`src/rtl/priority_decoder_seq.sv`:
```
// priority_decoder_seq: receiving end of a 4-input priority encoder.
// Takes one {valid, code} request per handshake and turns it into a one-hot
// grant. The grant is held for a minimum number of cycles. After that the
// block waits for the consumer's ack, and gives up after a bounded timeout.
module priority_decoder_seq #(
   parameter int unsigned HOLD_CYCLES    = 4,   // 1..255
   parameter int unsigned TIMEOUT_CYCLES = 16   // 1..255
) (
   input  logic       clk,
   input  logic       rst_n,
   input  logic       in_valid,
   input  logic [1:0] in_code,
   output logic       in_ready,
   output logic [3:0] grant,
   output logic       grant_valid,
   input  logic       ack,
   output logic       busy,
   output logic       timeout,
   output logic [7:0] timeout_cnt
);

   typedef enum logic [1:0] {
      IDLE     = 2'd0,
      HOLD     = 2'd1,
      WAIT_ACK = 2'd2
   } state_e;

   // Timers count down to zero, so they load with N-1.
   localparam logic [7:0] HOLD_INIT = 8'(HOLD_CYCLES - 1);
   localparam logic [7:0] TO_INIT   = 8'(TIMEOUT_CYCLES - 1);

   state_e     state_q, state_d;
   logic [3:0] grant_q, grant_d;
   logic       grant_valid_q, grant_valid_d;
   logic       busy_q, busy_d;
   logic       timeout_q, timeout_d;
   logic [7:0] timeout_cnt_q, timeout_cnt_d;
   logic [7:0] hold_timer_q, hold_timer_d;
   logic [7:0] to_timer_q, to_timer_d;
   logic       ack_seen_q, ack_seen_d;

   // Next-state and next-output logic for the IDLE -> HOLD -> WAIT_ACK sequence.
   always_comb begin
      state_d       = state_q;
      grant_d       = grant_q;
      grant_valid_d = grant_valid_q;
      hold_timer_d  = hold_timer_q;
      to_timer_d    = to_timer_q;
      ack_seen_d    = ack_seen_q;
      timeout_d     = 1'b0;
      timeout_cnt_d = timeout_cnt_q;

      case (state_q)
         IDLE: begin
            // in_ready is 1 here, so in_valid alone completes the handshake.
            if (in_valid) begin
               state_d       = HOLD;
               grant_d       = 4'b0001 << in_code;
               grant_valid_d = 1'b1;
               hold_timer_d  = HOLD_INIT;
               ack_seen_d    = 1'b0;
            end
         end

         HOLD: begin
            // An ack seen early is remembered so the grant can drop right after HOLD.
            ack_seen_d = ack_seen_q | ack;
            if (hold_timer_q == 8'd0) begin
               if (ack_seen_q | ack) begin
                  state_d       = IDLE;
                  grant_d       = 4'b0000;
                  grant_valid_d = 1'b0;
               end else begin
                  state_d    = WAIT_ACK;
                  to_timer_d = TO_INIT;
               end
            end else begin
               hold_timer_d = hold_timer_q - 8'd1;
            end
         end

         WAIT_ACK: begin
            // If ack arrives on the same edge that the timer expires, ack takes priority.
            if (ack) begin
               state_d       = IDLE;
               grant_d       = 4'b0000;
               grant_valid_d = 1'b0;
            end else if (to_timer_q == 8'd0) begin
               state_d       = IDLE;
               grant_d       = 4'b0000;
               grant_valid_d = 1'b0;
               timeout_d     = 1'b1;
               if (timeout_cnt_q != 8'hFF)
                  timeout_cnt_d = timeout_cnt_q + 8'd1;
            end else begin
               to_timer_d = to_timer_q - 8'd1;
            end
         end

         default: begin
            state_d       = IDLE;
            grant_d       = 4'b0000;
            grant_valid_d = 1'b0;
         end
      endcase

      busy_d = (state_d != IDLE);
   end

   // State and registered outputs; reset drops any grant immediately.
   always_ff @(posedge clk or negedge rst_n) begin
      if (!rst_n) begin
         state_q       <= IDLE;
         grant_q       <= 4'b0000;
         grant_valid_q <= 1'b0;
         busy_q        <= 1'b0;
         timeout_q     <= 1'b0;
         timeout_cnt_q <= 8'd0;
         hold_timer_q  <= 8'd0;
         to_timer_q    <= 8'd0;
         ack_seen_q    <= 1'b0;
      end else begin
         state_q       <= state_d;
         grant_q       <= grant_d;
         grant_valid_q <= grant_valid_d;
         busy_q        <= busy_d;
         timeout_q     <= timeout_d;
         timeout_cnt_q <= timeout_cnt_d;
         hold_timer_q  <= hold_timer_d;
         to_timer_q    <= to_timer_d;
         ack_seen_q    <= ack_seen_d;
      end
   end

   // in_ready is combinational, so the encoder can see it within the same cycle.
   assign in_ready    = (state_q == IDLE);
   assign grant       = grant_q;
   assign grant_valid = grant_valid_q;
   assign busy        = busy_q;
   assign timeout     = timeout_q;
   assign timeout_cnt = timeout_cnt_q;

endmodule

```
`config.mk`:
```
export PLATFORM = ihp-sg13g2
export DESIGN_NAME = priority_decoder_seq
export DESIGN_NICKNAME = d
export VERILOG_FILES = /design/src/rtl/priority_decoder_seq.sv
export SDC_FILE = /design/constraint.sdc
export NUM_CORES = 1
export LEC_CHECK = 0
export BUFFER_PORTS_ARGS = -buffer_cell sg13g2_buf_2
export CAP_MARGIN = 20
export CORE_MARGIN = 24
export CORE_UTILIZATION = 24
export CTS_CLUSTER_SIZE = 8
export DETAILED_ROUTE_END_ITERATION = 10
export PLACE_DENSITY = 0.47
export SYNTH_ARGS = -nofsm -noshare
export SYNTH_HDL_FRONTEND = slang
export SYNTH_SLANG_ARGS = --single-unit
```
`constraint.sdc`:
```
create_clock -name clk -period 1.35 [get_ports clk]
set_input_delay 0.405 -clock clk [delete_from_list [all_inputs] [get_ports clk]]
set_output_delay 0.405 -clock clk [all_outputs]
set_load 0.03 [all_outputs]
```
After elaboration in Yosys (flattened, before gate mapping)
Index checks and enable logic that the tools add are counted.
{"block": "totals", "reg_bits": 34, "latch_bits": 0, "ramBits": 0, "rom_bits": 0, "inputBits": 6, "out_inout_bits": 16, "word_cells": 68, "memories": 0}
{"block": "classes", "n_addsub": 3, "n_mul": 0, "div_mod_pow": 0, "magnitude_cmp": 0, "n_eq_ne": 11, "shift": 1, "mux": 31, "n_bitwise": 2, "reduce_logical": 11}
{"operator": "$mux 8", "count": 6}
{"operator": "$pmux 8 s2", "count": 2}
{"operator": "$mux 4", "count": 5}
{"operator": "$logic_not 8->1", "count": 2}
{"operator": "$sub 8x1->8 const B", "count": 2}
{"operator": "$ne 2x2->1 const B", "count": 7}
{"operator": "$pmux 4 s3", "count": 1}
{"operator": "$mux 2", "count": 5}
{"operator": "$mux 1", "count": 9}
{"operator": "$add 8x1->8 const B", "count": 1}
{"operator": "$ne 8x8->1 const B", "count": 1}
{"operator": "$reduce_and 4->1", "count": 2}
{"operator": "$pmux 2 s3", "count": 1}
{"operator": "$reduce_bool 2->1", "count": 3}
{"operator": "$reduce_and 5->1", "count": 1}
{"operator": "$shl 1x2->4 const A", "count": 1}
{"operator": "$ne 3x3->1 const B", "count": 1}
{"operator": "$pmux 1 s3", "count": 1}
{"operator": "$reduce_and 3->1", "count": 1}
{"operator": "$eq 2x1->1 const B", "count": 1}
{"operator": "$eq 2x2->1 const B", "count": 1}
{"operator": "$logic_not 2->1", "count": 1}
{"operator": "$pmux 1 s2", "count": 1}
{"operator": "$reduce_and 2->1", "count": 1}
{"operator": "2 further kinds", "count": 2}

Logic depth before layout (Yosys ltp)
Gate-level depths: netlist (run 1).
{"block": "depth", "word_depth": 5, "depth_mapped": 7, "ltp_nobuf": 5}

Least setup slack after synthesis (run 1)
Ideal clock, no wire load.
{"block": "synth_path", "path_kind": "register to register", "from": "register state_q[1]", "to": "register timeout_cnt_q[5], in the netlist timeout_cnt[5]", "setup_ns": 0.127, "arrival_ns": 0.983, "required_ns": 1.223, "slack_ns": 0.239, "path_stages_with_launch": 7, "path_buffers": 1, "synth_period_minus_slack_ns": 1.111, "path_cell_list": "dfrbpq_1 -> buf_16 -> nor2b_2 -> nand3b_1 -> nor3_2 -> nand3_1 -> xnor2_1"}
{"block": "synth_between", "elab_chain_cells": 2}
{"item": "from (decl)", "line": "32", "source": "state_e state_q, state_d;"}
{"item": "from (signal assigned)", "line": "123", "source": "state_q <= state_d;"}
{"item": "$eq 2x2->1", "line": "53", "source": "case (state_q)"}
{"item": "$reduce_and 4->1 (no line)"}
{"item": "to (signal assigned)", "line": "128", "source": "timeout_cnt_q <= timeout_cnt_d;"}
{"item": "to (decl)", "line": "37", "source": "logic [7:0] timeout_cnt_q, timeout_cnt_d;"}
Every way passes these cells.
A chain may end at the register's enable or synchronous reset.

Worst setup path in the final report (run 1)
{"block": "layout_path", "from": "register state_q[0]", "to": "output in_ready"}
{"block": "layout_between", "elab_chain_cells": 1}
{"item": "$logic_not 2->1", "line": "136", "source": "assign in_ready = (state_q == IDLE);"}
{"item": "to (decl)", "line": "13", "source": "output logic in_ready,"}
Every way passes these cells.

==> results of run 1 <==
-- critical path, delay by kind of cell (launching register included) --
kind	cells	cell delay, ps
buf+inv	2	300
simple gates	1	120
flops	1	200
-- per-stage QoR --
stage | worst slack [ps] | total power, mW
global placement | 129.5 | 2.508
global route | 10.35 | 3.174
detailed placement | 111.0 | 2.504
finish | 95.86 | 2.997
floorplan | 239.3 | 2.278
CTS | 14.02 | 3.021
-- area by class of cell --
type / count / area share
sequential: 34 / 0.4801
multi-input combinational: 122 / 0.3619
timing repair buffer: 36 / 0.09205
clock buffer: 9 / 0.03766
inverter: 12 / 0.01883
clock inverter: 6 / 0.009414
-- per-layer routing --
metal	track usage	vias up	share of wire
Metal5	0	-	0
Metal4	0	0	0.0024
Metal3	0.04695	2	0.45
Metal2	0.08133	599	0.55
Metal1	-	727	-
-- logic make-up (layout without fill, tap and decap cells) --
| kind of cell | Yosys count | after routing | share of synthesized area |
|---|---|---|---|
| buffers and inverters | 15 | 63 | 0.04172 |
| xor gates and xnor gates | 4 | 4 | 0.01907 |
| AOI/OAI and AO/OA | 40 | 40 | 0.1304 |
| muxes | 6 | 6 | 0.03576 |
| DFF | 34 | 34 | 0.5471 |
| and+or+nand+nor | 72 | 72 | 0.2259 |
-- registers in the layout, indices dropped and copies added, names as in the netlist --
name	cells
hold_timer_q	8
timeout_cnt	8
to_timer_q	8
grant	4
state_q	2
ack_seen_q	1
busy	1
grant_valid	1
timeout	1
-- layout by cell type (no fill, tap or decap), drive strengths merged, types with 2 or more instances in the layout --
cell    netlist  final
nor2b         3      3
nand3         4      4
dfrbpq       34     34
and2          2      2
nor2         13     13
and3          2      2
nor3         10     10
xnor2         4      4
nand2b        9      9
mux2          6      6
o21ai        16     16
nand4         5      5
a21oi        12     12
a22oi         6      6
nor4          6      6
a21o          5      5
buf           3     45
or3           2      2
or2           3      3
nand2        10     10
inv          12     18
-- power by group through the flow --
| stage | sequential [mW] | clock, mW | combinational, mW |
|---|---|---|---|
| 2_1_floorplan | 1.86 | 0 | 0.418 |
| 3_3_place_gp | 1.81 | 0 | 0.695 |
| 3_5_place_dp | 1.81 | 0 | 0.689 |
| 4_1_cts | 1.80 | 0.527 | 0.696 |
| 5_1_grt | 1.82 | 0.588 | 0.767 |
| 6_report | 1.80 | 0.512 | 0.687 |
-- how the worst min path moves through the flow --
stage / start / to / slack [ps] / cells past startpoint
3_3_place_gp: to_timer_q[7]$_DFFE_PN0P_ / to_timer_q[7]$_DFFE_PN0P_ / 260 / 2
3_5_place_dp: to_timer_q[7]$_DFFE_PN0P_ / to_timer_q[7]$_DFFE_PN0P_ / 270 / 2
6_report: to_timer_q[7]$_DFFE_PN0P_ / to_timer_q[7]$_DFFE_PN0P_ / 270 / 2
5_1_grt: to_timer_q[7]$_DFFE_PN0P_ / to_timer_q[7]$_DFFE_PN0P_ / 300 / 2
2_1_floorplan: to_timer_q[7]$_DFFE_PN0P_ / to_timer_q[7]$_DFFE_PN0P_ / 250 / 2
4_1_cts: to_timer_q[7]$_DFFE_PN0P_ / to_timer_q[7]$_DFFE_PN0P_ / 280 / 2
-- timing repair --
item / in CTS / in global routing
hold buffers: 0 / 0
resized for setup: 0 / 1
setup endpoints to repair: 0 / 1
==> flow_summary.yaml, run 1 <==
die:
  die_x_um: 160.6
  die_h_um: 160.6
  dieArea_um2: 25800
  core_um2: 12310
  n_tap_cell: 0
  io_pins: 22
  rows: 29
  start_util: 0.2473
clocking:
  cts_tree: "done"
  cts.sinks: 34
  cts_root_buf: "buf_4"
  clk_latency_ps: 230
  cts_max_level: 3
  clkTransAtPathRegs_ps: 40
  cts_inserted_buffers: 9
  postCtsSetupRepairBufs: 0
  cts_buffer_depth: 2
logic_synthesis:
  yosys_warnings: 1
  synthTopCellsByCount: "dfrbpq_1 (34), o21ai_1 (16), a21oi_1 (12), inv_1 (12), nor2_1 (12)"
  synth_flop_cell: "dfrbpq_1"
  yosysTopAreaCellShare: 0.5471
  synth.area.top_cells: "dfrbpq_1 (55%), o21ai_1 (4.8%), a21oi_1 (3.6%)"
  synth_nets: 177
  syn_area_um2: 3045
  ys_seq_elements: 34
  synth_top_area_cell: "dfrbpq_1"
  netlist_instances: 171
  yosysMostFrequentCell: "dfrbpq_1"
  ys_types: 31
  syn_area_per_cell_um2: 17.80
  seq_area_frac_synth: 0.5471
sta:
  drv_slew: 0
  slew_headroom: 0.8945
  drv_fanout: 0
  period_needed_ps: 1254
  fin_crit_sh: 0.9290
  finalSetupViolCount: 0
  fin_worst_skew_ps: 7.486
  hold_violations: 0
  hold_ws_ps: 274.8
  fin_tns_setup_ps: 0
  timing.fmax_mhz: 797.4
  worst_pin_slew_ps: 264.6
  rsz0062_at_grt: "no"
worst_setup_path:
  reg2reg_to: "grant[3]$_DFFE_PN0P_"
  cp_slowest_stage_delay_ps: 200
  start_kind: "register"
  critical_path_arrival_ps: 850
  end_kind: "output port"
  worstSetupEndpoint: "in_ready"
  critPathKind: "reg -> out"
  crit_slowest_cell: "dfrbpq_1"
  crit_path_cell_trace: "buf_1 > nor2_2 > buf_2"
  r2r_start: "to_timer_q[3]$_DFFE_PN0P_"
  reg2reg_slack_ps: 180
  r2r_cells: 5
  cp_max_fo: 8
  critPathLaunch: "state_q[0]$_DFF_PN0_"
  crit_required_ps: 950
power:
  p_sw_frac: 0.2556
  p_clk_frac: 0.171
  irDropWorstVdd_mv: 3.889
  p_per_area_nw_per_um2: 863.9
  seq_power_share: 0.600
  intPower_mw: 2.230
  p_leak_nw: 564.2
  switching_power_uw: 766.0
  p_comb_frac: 0.229
route:
  routed_via_density: 6.064
  drc: 0
  drt-total-wl_mm: 5.424
  first_pass_iters: 4
  metal3WireLength_mm: 2.415
  drt-metal2-wl_mm: 2.995
  vias: 1328
  ant_nets: 0
  wl_metal4_um: 13
  drt_iter0_drc: 57
  wl_per_cell_um: 24.77
hold_path:
  hold_class: "reg -> reg"
finish:
  fillers: 844
  final_util: 0.2818
  multi_input_area_um2: 1256
  stdcell_count: 219
  area_growth_pct: 13.95
  final_layout_size_suffix_gt1_frac: 0.1781
  final_cell_area_um2: 3469
  diodes: 0
  fin_nets: 221
  seqCellArea_um2: 1666
status:
  status: "finished clean"
grt:
  grt_pass1_wl_mm: 8.805
  grt_antenna_before_repair: 0
  grt.overflow.total: 0
  grt_pass1_vias: 1388
  grt_max_degree: 9
  grtUsageTotal: 0.03109
place:
  io_buffers: 21
  dp.cells: 204
  hpwlAfterDp_mm: 4.078
  gp_congestion: 0.4938
  placed_area_um2: 3302
job:
  maxCapViolations: 0
No activity file was read; power rests on OpenSTA's default activity.
==> run 2: changes to the inputs <==
--- a/config.mk
+++ b/config.mk
@@ -11,6 +11,7 @@
 export CORE_UTILIZATION = 24
 export CTS_CLUSTER_SIZE = 8
 export DETAILED_ROUTE_END_ITERATION = 10
+export HOLD_SLACK_MARGIN = 0.08
 export PLACE_DENSITY = 0.47
 export SYNTH_ARGS = -nofsm -noshare
 export SYNTH_HDL_FRONTEND = slang
==> constraint.sdc (replaced) <==
create_clock -name clk -period 1.6 [get_ports clk]
set_input_delay 0.16 -clock clk [delete_from_list [all_inputs] [get_ports clk]]
set_output_delay 0.16 -clock clk [all_outputs]
set_load 0.03 [all_outputs]
==> flow_summary.yaml, run 2 (synthesis gave the netlist of run 1 again) <==
clocking:
  cts_tree: "done"
  cts_buffer_depth: 2
  cts_hold_buf: 0
  cts.sinks: 34
  cts_inserted_buffers: 9
  cts_max_level: 3
  postCtsSetupRepairBufs: 0
  clkTransAtPathRegs_ps: 40
  cts_root_buf: "buf_4"
  cts_resized: 0
  clk_latency_ps: 220
sta:
  rsz0062_at_grt: "no"
  hold_violations: 0
  fin_tns_setup_ps: 0
  finalSetupViolCount: 0
  slew_headroom: 0.9043
  drv_slew: 0
  timing.fmax_mhz: 830.4
  drv_fanout: 0
  worst_pin_slew_ps: 240.1
  fin_crit_sh: 0.7526
  fin_worst_skew_ps: 5.483
  period_needed_ps: 1204
die:
  n_tap_cell: 0
  rows: 29
  die_x_um: 160.6
  start_util: 0.2473
  core_um2: 12310
  die_h_um: 160.6
  dieArea_um2: 25800
  io_pins: 22
worst_setup_path:
  reg2reg_to: "to_timer_q[4]$_DFFE_PN0P_"
  crit_slowest_cell: "nor4_1"
  reg2reg_slack_ps: 400
  crit_path_cell_trace: "nor4_1 > and4_1 > a21o_1 > buf_1 > nand2_1 > a21o_1"
  r2r_start: "hold_timer_q[4]$_DFFE_PN0P_"
  start_kind: "register"
  cp_max_fo: 8
  crit_top_cell: "a21o_1"
  critPathKind: "reg -> reg"
  cp_slowest_stage_delay_ps: 240
  crit_required_ps: 1710
  r2r_cells: 6
  critical_path_arrival_ps: 1320
  end_kind: "register"
grt:
  grt_max_degree: 9
  grt_pass1_vias: 1374
  grt.overflow.total: 0
  grt_pass1_wl_mm: 8.258
  grt_antenna_before_repair: 0
  grtUsageTotal: 0.02846
finish:
  area_growth_pct: 11.98
  stdcell_count: 214
  diodes: 0
  fin_nets: 216
  mostFrequentLayoutCell: "dfrbpq_1"
  final_layout_size_suffix_gt1_frac: 0.1636
  mostFrequentLayoutCells: "dfrbpq_1 (34), buf_2 (21), inv_1 (18)"
  final_cell_area_um2: 3409
status:
  status: "finished clean"
place:
  io_buffers: 21
  dp.cells: 199
  placed_area_um2: 3246
  gp_congestion: 0.4953
  hpwlAfterDp_mm: 3.866
hold_path:
  hold-path-endpoint: "hold_timer_q[7]$_DFFE_PN0P_"
  whs_path_depth: 2
  hold_class: "in -> reg"
  hp-start: "in_valid"
route:
  drt-total-wl_mm: 5.161
  drt_iter0_drc: 47
  ant_nets: 0
  drt-metal2-wl_mm: 2.783
  metal3WireLength_mm: 2.322
  first_pass_iters: 4
  wl_metal4_um: 55
  vias: 1317
  routed_via_density: 6.154
  wl_per_cell_um: 24.12
  drc: 0
power:
  irDropWorstVdd_mv: 10.79
  p_leak_nw: 566.8
  p_per_area_nw_per_um2: 735.8
job:
  maxCapViolations: 0
run 2: cell types whose count changed in the layout (fill, tap and decap cells not counted), sizes merged:
cell  change
buf       -5
run 2: how the worst max path moves through the flow:
stage	startpoint	end	slack, ps	depth (start not counted)
final	hold_timer_q[4]$_DFFE_PN0P_	to_timer_q[4]$_DFFE_PN0P_	400	6
after global routing	state_q[1]$_DFF_PN0_	to_timer_q[5]$_DFFE_PN0P_	260	6
after CTS	hold_timer_q[4]$_DFFE_PN0P_	to_timer_q[4]$_DFFE_PN0P_	370	6
after detailed placement	hold_timer_q[4]$_DFFE_PN0P_	to_timer_q[7]$_DFFE_PN0P_	390	6
after global placement	state_q[1]$_DFF_PN0_	hold_timer_q[1]$_DFFE_PN0P_	380	6
after floorplan	state_q[1]$_DFF_PN0_	timeout_cnt[5]$_DFFE_PN0P_	490	6
run 2: area by class of cell:
type	instances	area, um^2
Inverter	12	65.32
Clock inverter	6	32.66
Timing Repair Buffer	31	263.1
Sequential cell	34	1666
Fill cell	848	8903
Clock buffer	9	130.6
Multi-Input combinational cell	122	1252
run 2: stage by stage:
| stage | utilization | setup WS (ps) | total power [mW] | hold slack, ps |
|---|---|---|---|---|
| after global routing | 0.2769 | 262.9 | 2.652 | 100.8 |
| after CTS | 0.2769 | 374.3 | 2.538 | 104.7 |
| final | 0.2769 | 395.8 | 2.508 | 111.4 |
| after detailed placement | 0.2636 | 388.1 | 2.099 | 261.5 |
| after floorplan | - | 489.3 | 1.922 | 240.9 |
| after global placement | 0.2636 | 381.6 | 2.109 | 263.8 |
run 2: power by group:
part | switching (mW) | internal, mW
Clock | 0.214 | 0.217
Combinational | 0.307 | 0.248
Sequential | 0.114 | 1.41
Total | 0.635 | 1.87
run 2: worst max-delay path: cells and delay by family, from the launching register on:
family / cells / cell delay [ps]
simple gates: 3 / 520
buf+inv: 1 / 150
flops: 1 / 220
compound gates: 2 / 200
run 2: routing by layer:
metal   vias up  share of wire  global-route usage
Metal1      720              -                   -
Metal2      594           0.54             0.07367
Metal3        3           0.45             0.04358
Metal4        0          0.011                   0
Metal5        -              0                   0
==> run 3: changes to the inputs <==
--- a/config.mk
+++ b/config.mk
@@ -5,6 +5,7 @@
 export SDC_FILE = /design/constraint.sdc
 export NUM_CORES = 1
 export LEC_CHECK = 0
+export ABC_AREA = 1
 export BUFFER_PORTS_ARGS = -buffer_cell sg13g2_buf_2
 export CAP_MARGIN = 20
 export CORE_MARGIN = 24
@@ -12,7 +13,7 @@
 export CTS_CLUSTER_SIZE = 8
 export DETAILED_ROUTE_END_ITERATION = 10
 export HOLD_SLACK_MARGIN = 0.08
-export PLACE_DENSITY = 0.47
+export PLACE_DENSITY = 0.48
 export SYNTH_ARGS = -nofsm -noshare
 export SYNTH_HDL_FRONTEND = slang
 export SYNTH_SLANG_ARGS = --single-unit
==> constraint.sdc (replaced) <==
create_clock -name clk -period 0.97 [get_ports clk]
set_input_delay 0.097 -clock clk [delete_from_list [all_inputs] [get_ports clk]]
set_output_delay 0.097 -clock clk [all_outputs]
set_load 0.03 [all_outputs]
==> flow_summary.yaml, run 3 <==
status:
  status: "finished with violations"
  violations: "setup timing"
sta:
  setup_ws_ps: -200.9
  slew_headroom: 0.9313
  drv_slew: 0
  hold_violations: 0
  worst_pin_slew_ps: 172.2
  rsz0062_at_grt: "yes"
  timing.fmax_mhz: 854.0
  period_needed_ps: 1171
  fin_tns_setup_ps: -4859
  finalSetupViolCount: 33
  fin_crit_sh: 1.207
  fin_worst_skew_ps: 6.942
  drv_fanout: 0
  hold_ws_ps: 103.6
die:
  start_util: 0.2485
  die_h_um: 161.4
  rows: 29
  io_pins: 22
  core_um2: 12420
  die_x_um: 161.4
  dieArea_um2: 26050
  n_tap_cell: 0
clocking:
  cts_inserted_buffers: 9
  cts_tree: "done"
  cts_max_level: 3
  clk_latency_ps: 230
  cts_root_buf: "buf_4"
  cts_buffer_depth: 2
  cts.sinks: 34
  clkTransAtPathRegs_ps: 40
worst_setup_path:
  reg2reg_slack_ps: -200
  end_kind: "register"
  reg2reg_to: "timeout_cnt[0]$_DFFE_PN0P_"
  cp_slowest_stage_delay_ps: 190
  crit_path_cell_trace: "nor2_2 > nand3_1 > nor3_2 > nand3_1 > buf_4 > nor3_2 > nand2_2 > xnor2_1"
  crit_required_ps: 1080
  r2r_cells: 8
  r2r_start: "to_timer_q[0]$_DFFE_PN0P_"
  cp_max_fo: 5
  start_kind: "register"
  critPathKind: "reg -> reg"
  critical_path_arrival_ps: 1280
  crit_slowest_cell: "dfrbpq_2"
finish:
  fillers: 856
  mostFrequentLayoutCells: "buf_1 (48), nand2_1 (35), buf_2 (30)"
  mostFrequentLayoutCell: "buf_1"
  diodes: 0
  final_layout_size_suffix_gt1_frac: 0.2881
  final_cell_area_um2: 4119
  area_growth_pct: 33.45
  fin_nets: 304
  final_util: 0.3317
power:
  seq_power_share: 0.490
  p_sw_frac: 0.2974
  p_clk_frac: 0.134
  p_comb_frac: 0.376
  switching_power_mw: 1.582
  irDropWorstVdd_mv: 14.36
  p_per_area_nw_per_um2: 1291
  p_leak_nw: 531.9
  intPower_mw: 3.737
hold_path:
  hold_class: "in -> reg"
  hp-start: "in_code[0]"
  whs_path_depth: 4
  hold-path-endpoint: "grant[0]$_DFFE_PN0P_"
place:
  preCtsSetupSlack_ps: -221.9
  gp_congestion: 0.5033
  io_buffers: 21
  placed_area_um2: 3671
  hpwlAfterDp_mm: 4.298
route:
  wl_metal4_um: 61
  metal3WireLength_mm: 2.773
  drt_iter0_drc: 70
  drc: 0
  routed_via_density: 5.046
  drt-total-wl_mm: 5.831
  first_pass_iters: 4
  drt-metal2-wl_mm: 2.996
  wl_per_cell_um: 19.31
  ant_nets: 0
  vias: 1524
logic_synthesis:
  synth_simple_gate_area_frac: 0.3034
  yosysMostFrequentCell: "nand2_1"
  ys_types: 23
  synth_top_area_cell: "dfrbpq_1"
  synth_flop_cell: "dfrbpq_1"
  yosysTopAreaCellShare: 0.5397
  syn_area_per_cell_um2: 15.28
  synth_comb_area_leader: "simple AND/OR/NAND/NOR gates"
  netlist_instances: 202
  ys_seq_elements: 34
  yosys_warnings: 1
  synth_nets: 208
  syn_area_um2: 3086
  seq_area_frac_synth: 0.5397
  synthMuxAreaShare: 0
  synth_compound_area_frac: 0.07643
  synthTopCellsByCount: "nand2_1 (54), dfrbpq_1 (34), inv_1 (23), nand3_1 (23), o21ai_1 (16)"
  synth.area.top_cells: "dfrbpq_1 (54%), nand2_1 (13%), nand3_1 (6.8%)"
  synthXorXnorAreaFrac: 0.03292
grt:
  grt_antenna_before_repair: 0
  grt_pass1_wl_mm: 9.273
  grt_pass1_vias: 1605
  grt_max_degree: 9
  grt.overflow.total: 0
  grtUsageTotal: 0.03193
job:
  maxCapViolations: 0
## run 3: cell families after synthesis
logic type      after synthesis
compound gates               25
buf+inv                      25
flops                        34
xor+xnor                      7
simple gates                111
## run 3: how the worst max path moves through the flow
stage	startpoint	to	slack, ps	cells after the start
3_5_place_dp	to_timer_q[0]$_DFFE_PN0P_	timeout_cnt[0]$_DFFE_PN0P_	-220	8
5_1_grt	hold_timer_q[0]$_DFFE_PN0P_	grant[0]$_DFFE_PN0P_	-330	9
2_1_floorplan	to_timer_q[0]$_DFFE_PN0P_	timeout_cnt[0]$_DFFE_PN0P_	-220	7
3_3_place_gp	to_timer_q[0]$_DFFE_PN0P_	timeout_cnt[0]$_DFFE_PN0P_	-210	8
6_report	to_timer_q[0]$_DFFE_PN0P_	timeout_cnt[0]$_DFFE_PN0P_	-200	8
4_1_cts	to_timer_q[0]$_DFFE_PN0P_	timeout_cnt[0]$_DFFE_PN0P_	-200	8
## run 3: what timing repair did
action / 4_1_cts / 5_1_grt
setup endpoints to repair: 33 / 34
hold buffers: 0 / 1
endpoints found under the hold margin: 0 / 1
resized for setup: 9 / 24
pin swaps: 8 / 10
setup buffers: 8 / 6
## run 3: power groups by stage
stage	combinational [mW]	sequential, mW	clock (mW)
floorplan	0.839	2.75	0
global placement	1.61	2.62	0
detailed placement	1.60	2.63	0
CTS	1.81	2.60	0.737
global route	2.23	2.64	0.800
finish	2.00	2.61	0.712
## run 3: routing by layer
layer | GRT usage | share of wire
Metal2 | 0.07130 | 0.51
Metal3 | 0.05765 | 0.48
Metal4 | 0 | 0.010
Metal5 | 0 | 0
## run 3: layout make-up
type                    count  area [um^2]  share of cell area
clock buffers               9        130.6             0.03172
clock inverters             6        32.66            0.007930
inverters                  24        136.1             0.03304
multi-input cells         143         1361              0.3304
flip-flops and latches     34         1675              0.4066
repair buffers             86        783.8              0.1903
## run 3: critical path, delay by kind of cell, from the launching register on
family                 cells  cell delay, ps
AND/OR/NAND/NOR            6             640
XOR/XNOR                   1             110
buffers and inverters      1             110
flip-flops                 1             190
## run 3: stage by stage
stage / power [mW] / cells
finish: 5.319 / 302
global route: 5.669 / 302
CTS: 5.151 / 295
detailed placement: 4.230 / 272
global placement: 4.230 / 272
floorplan: 3.587 / 202
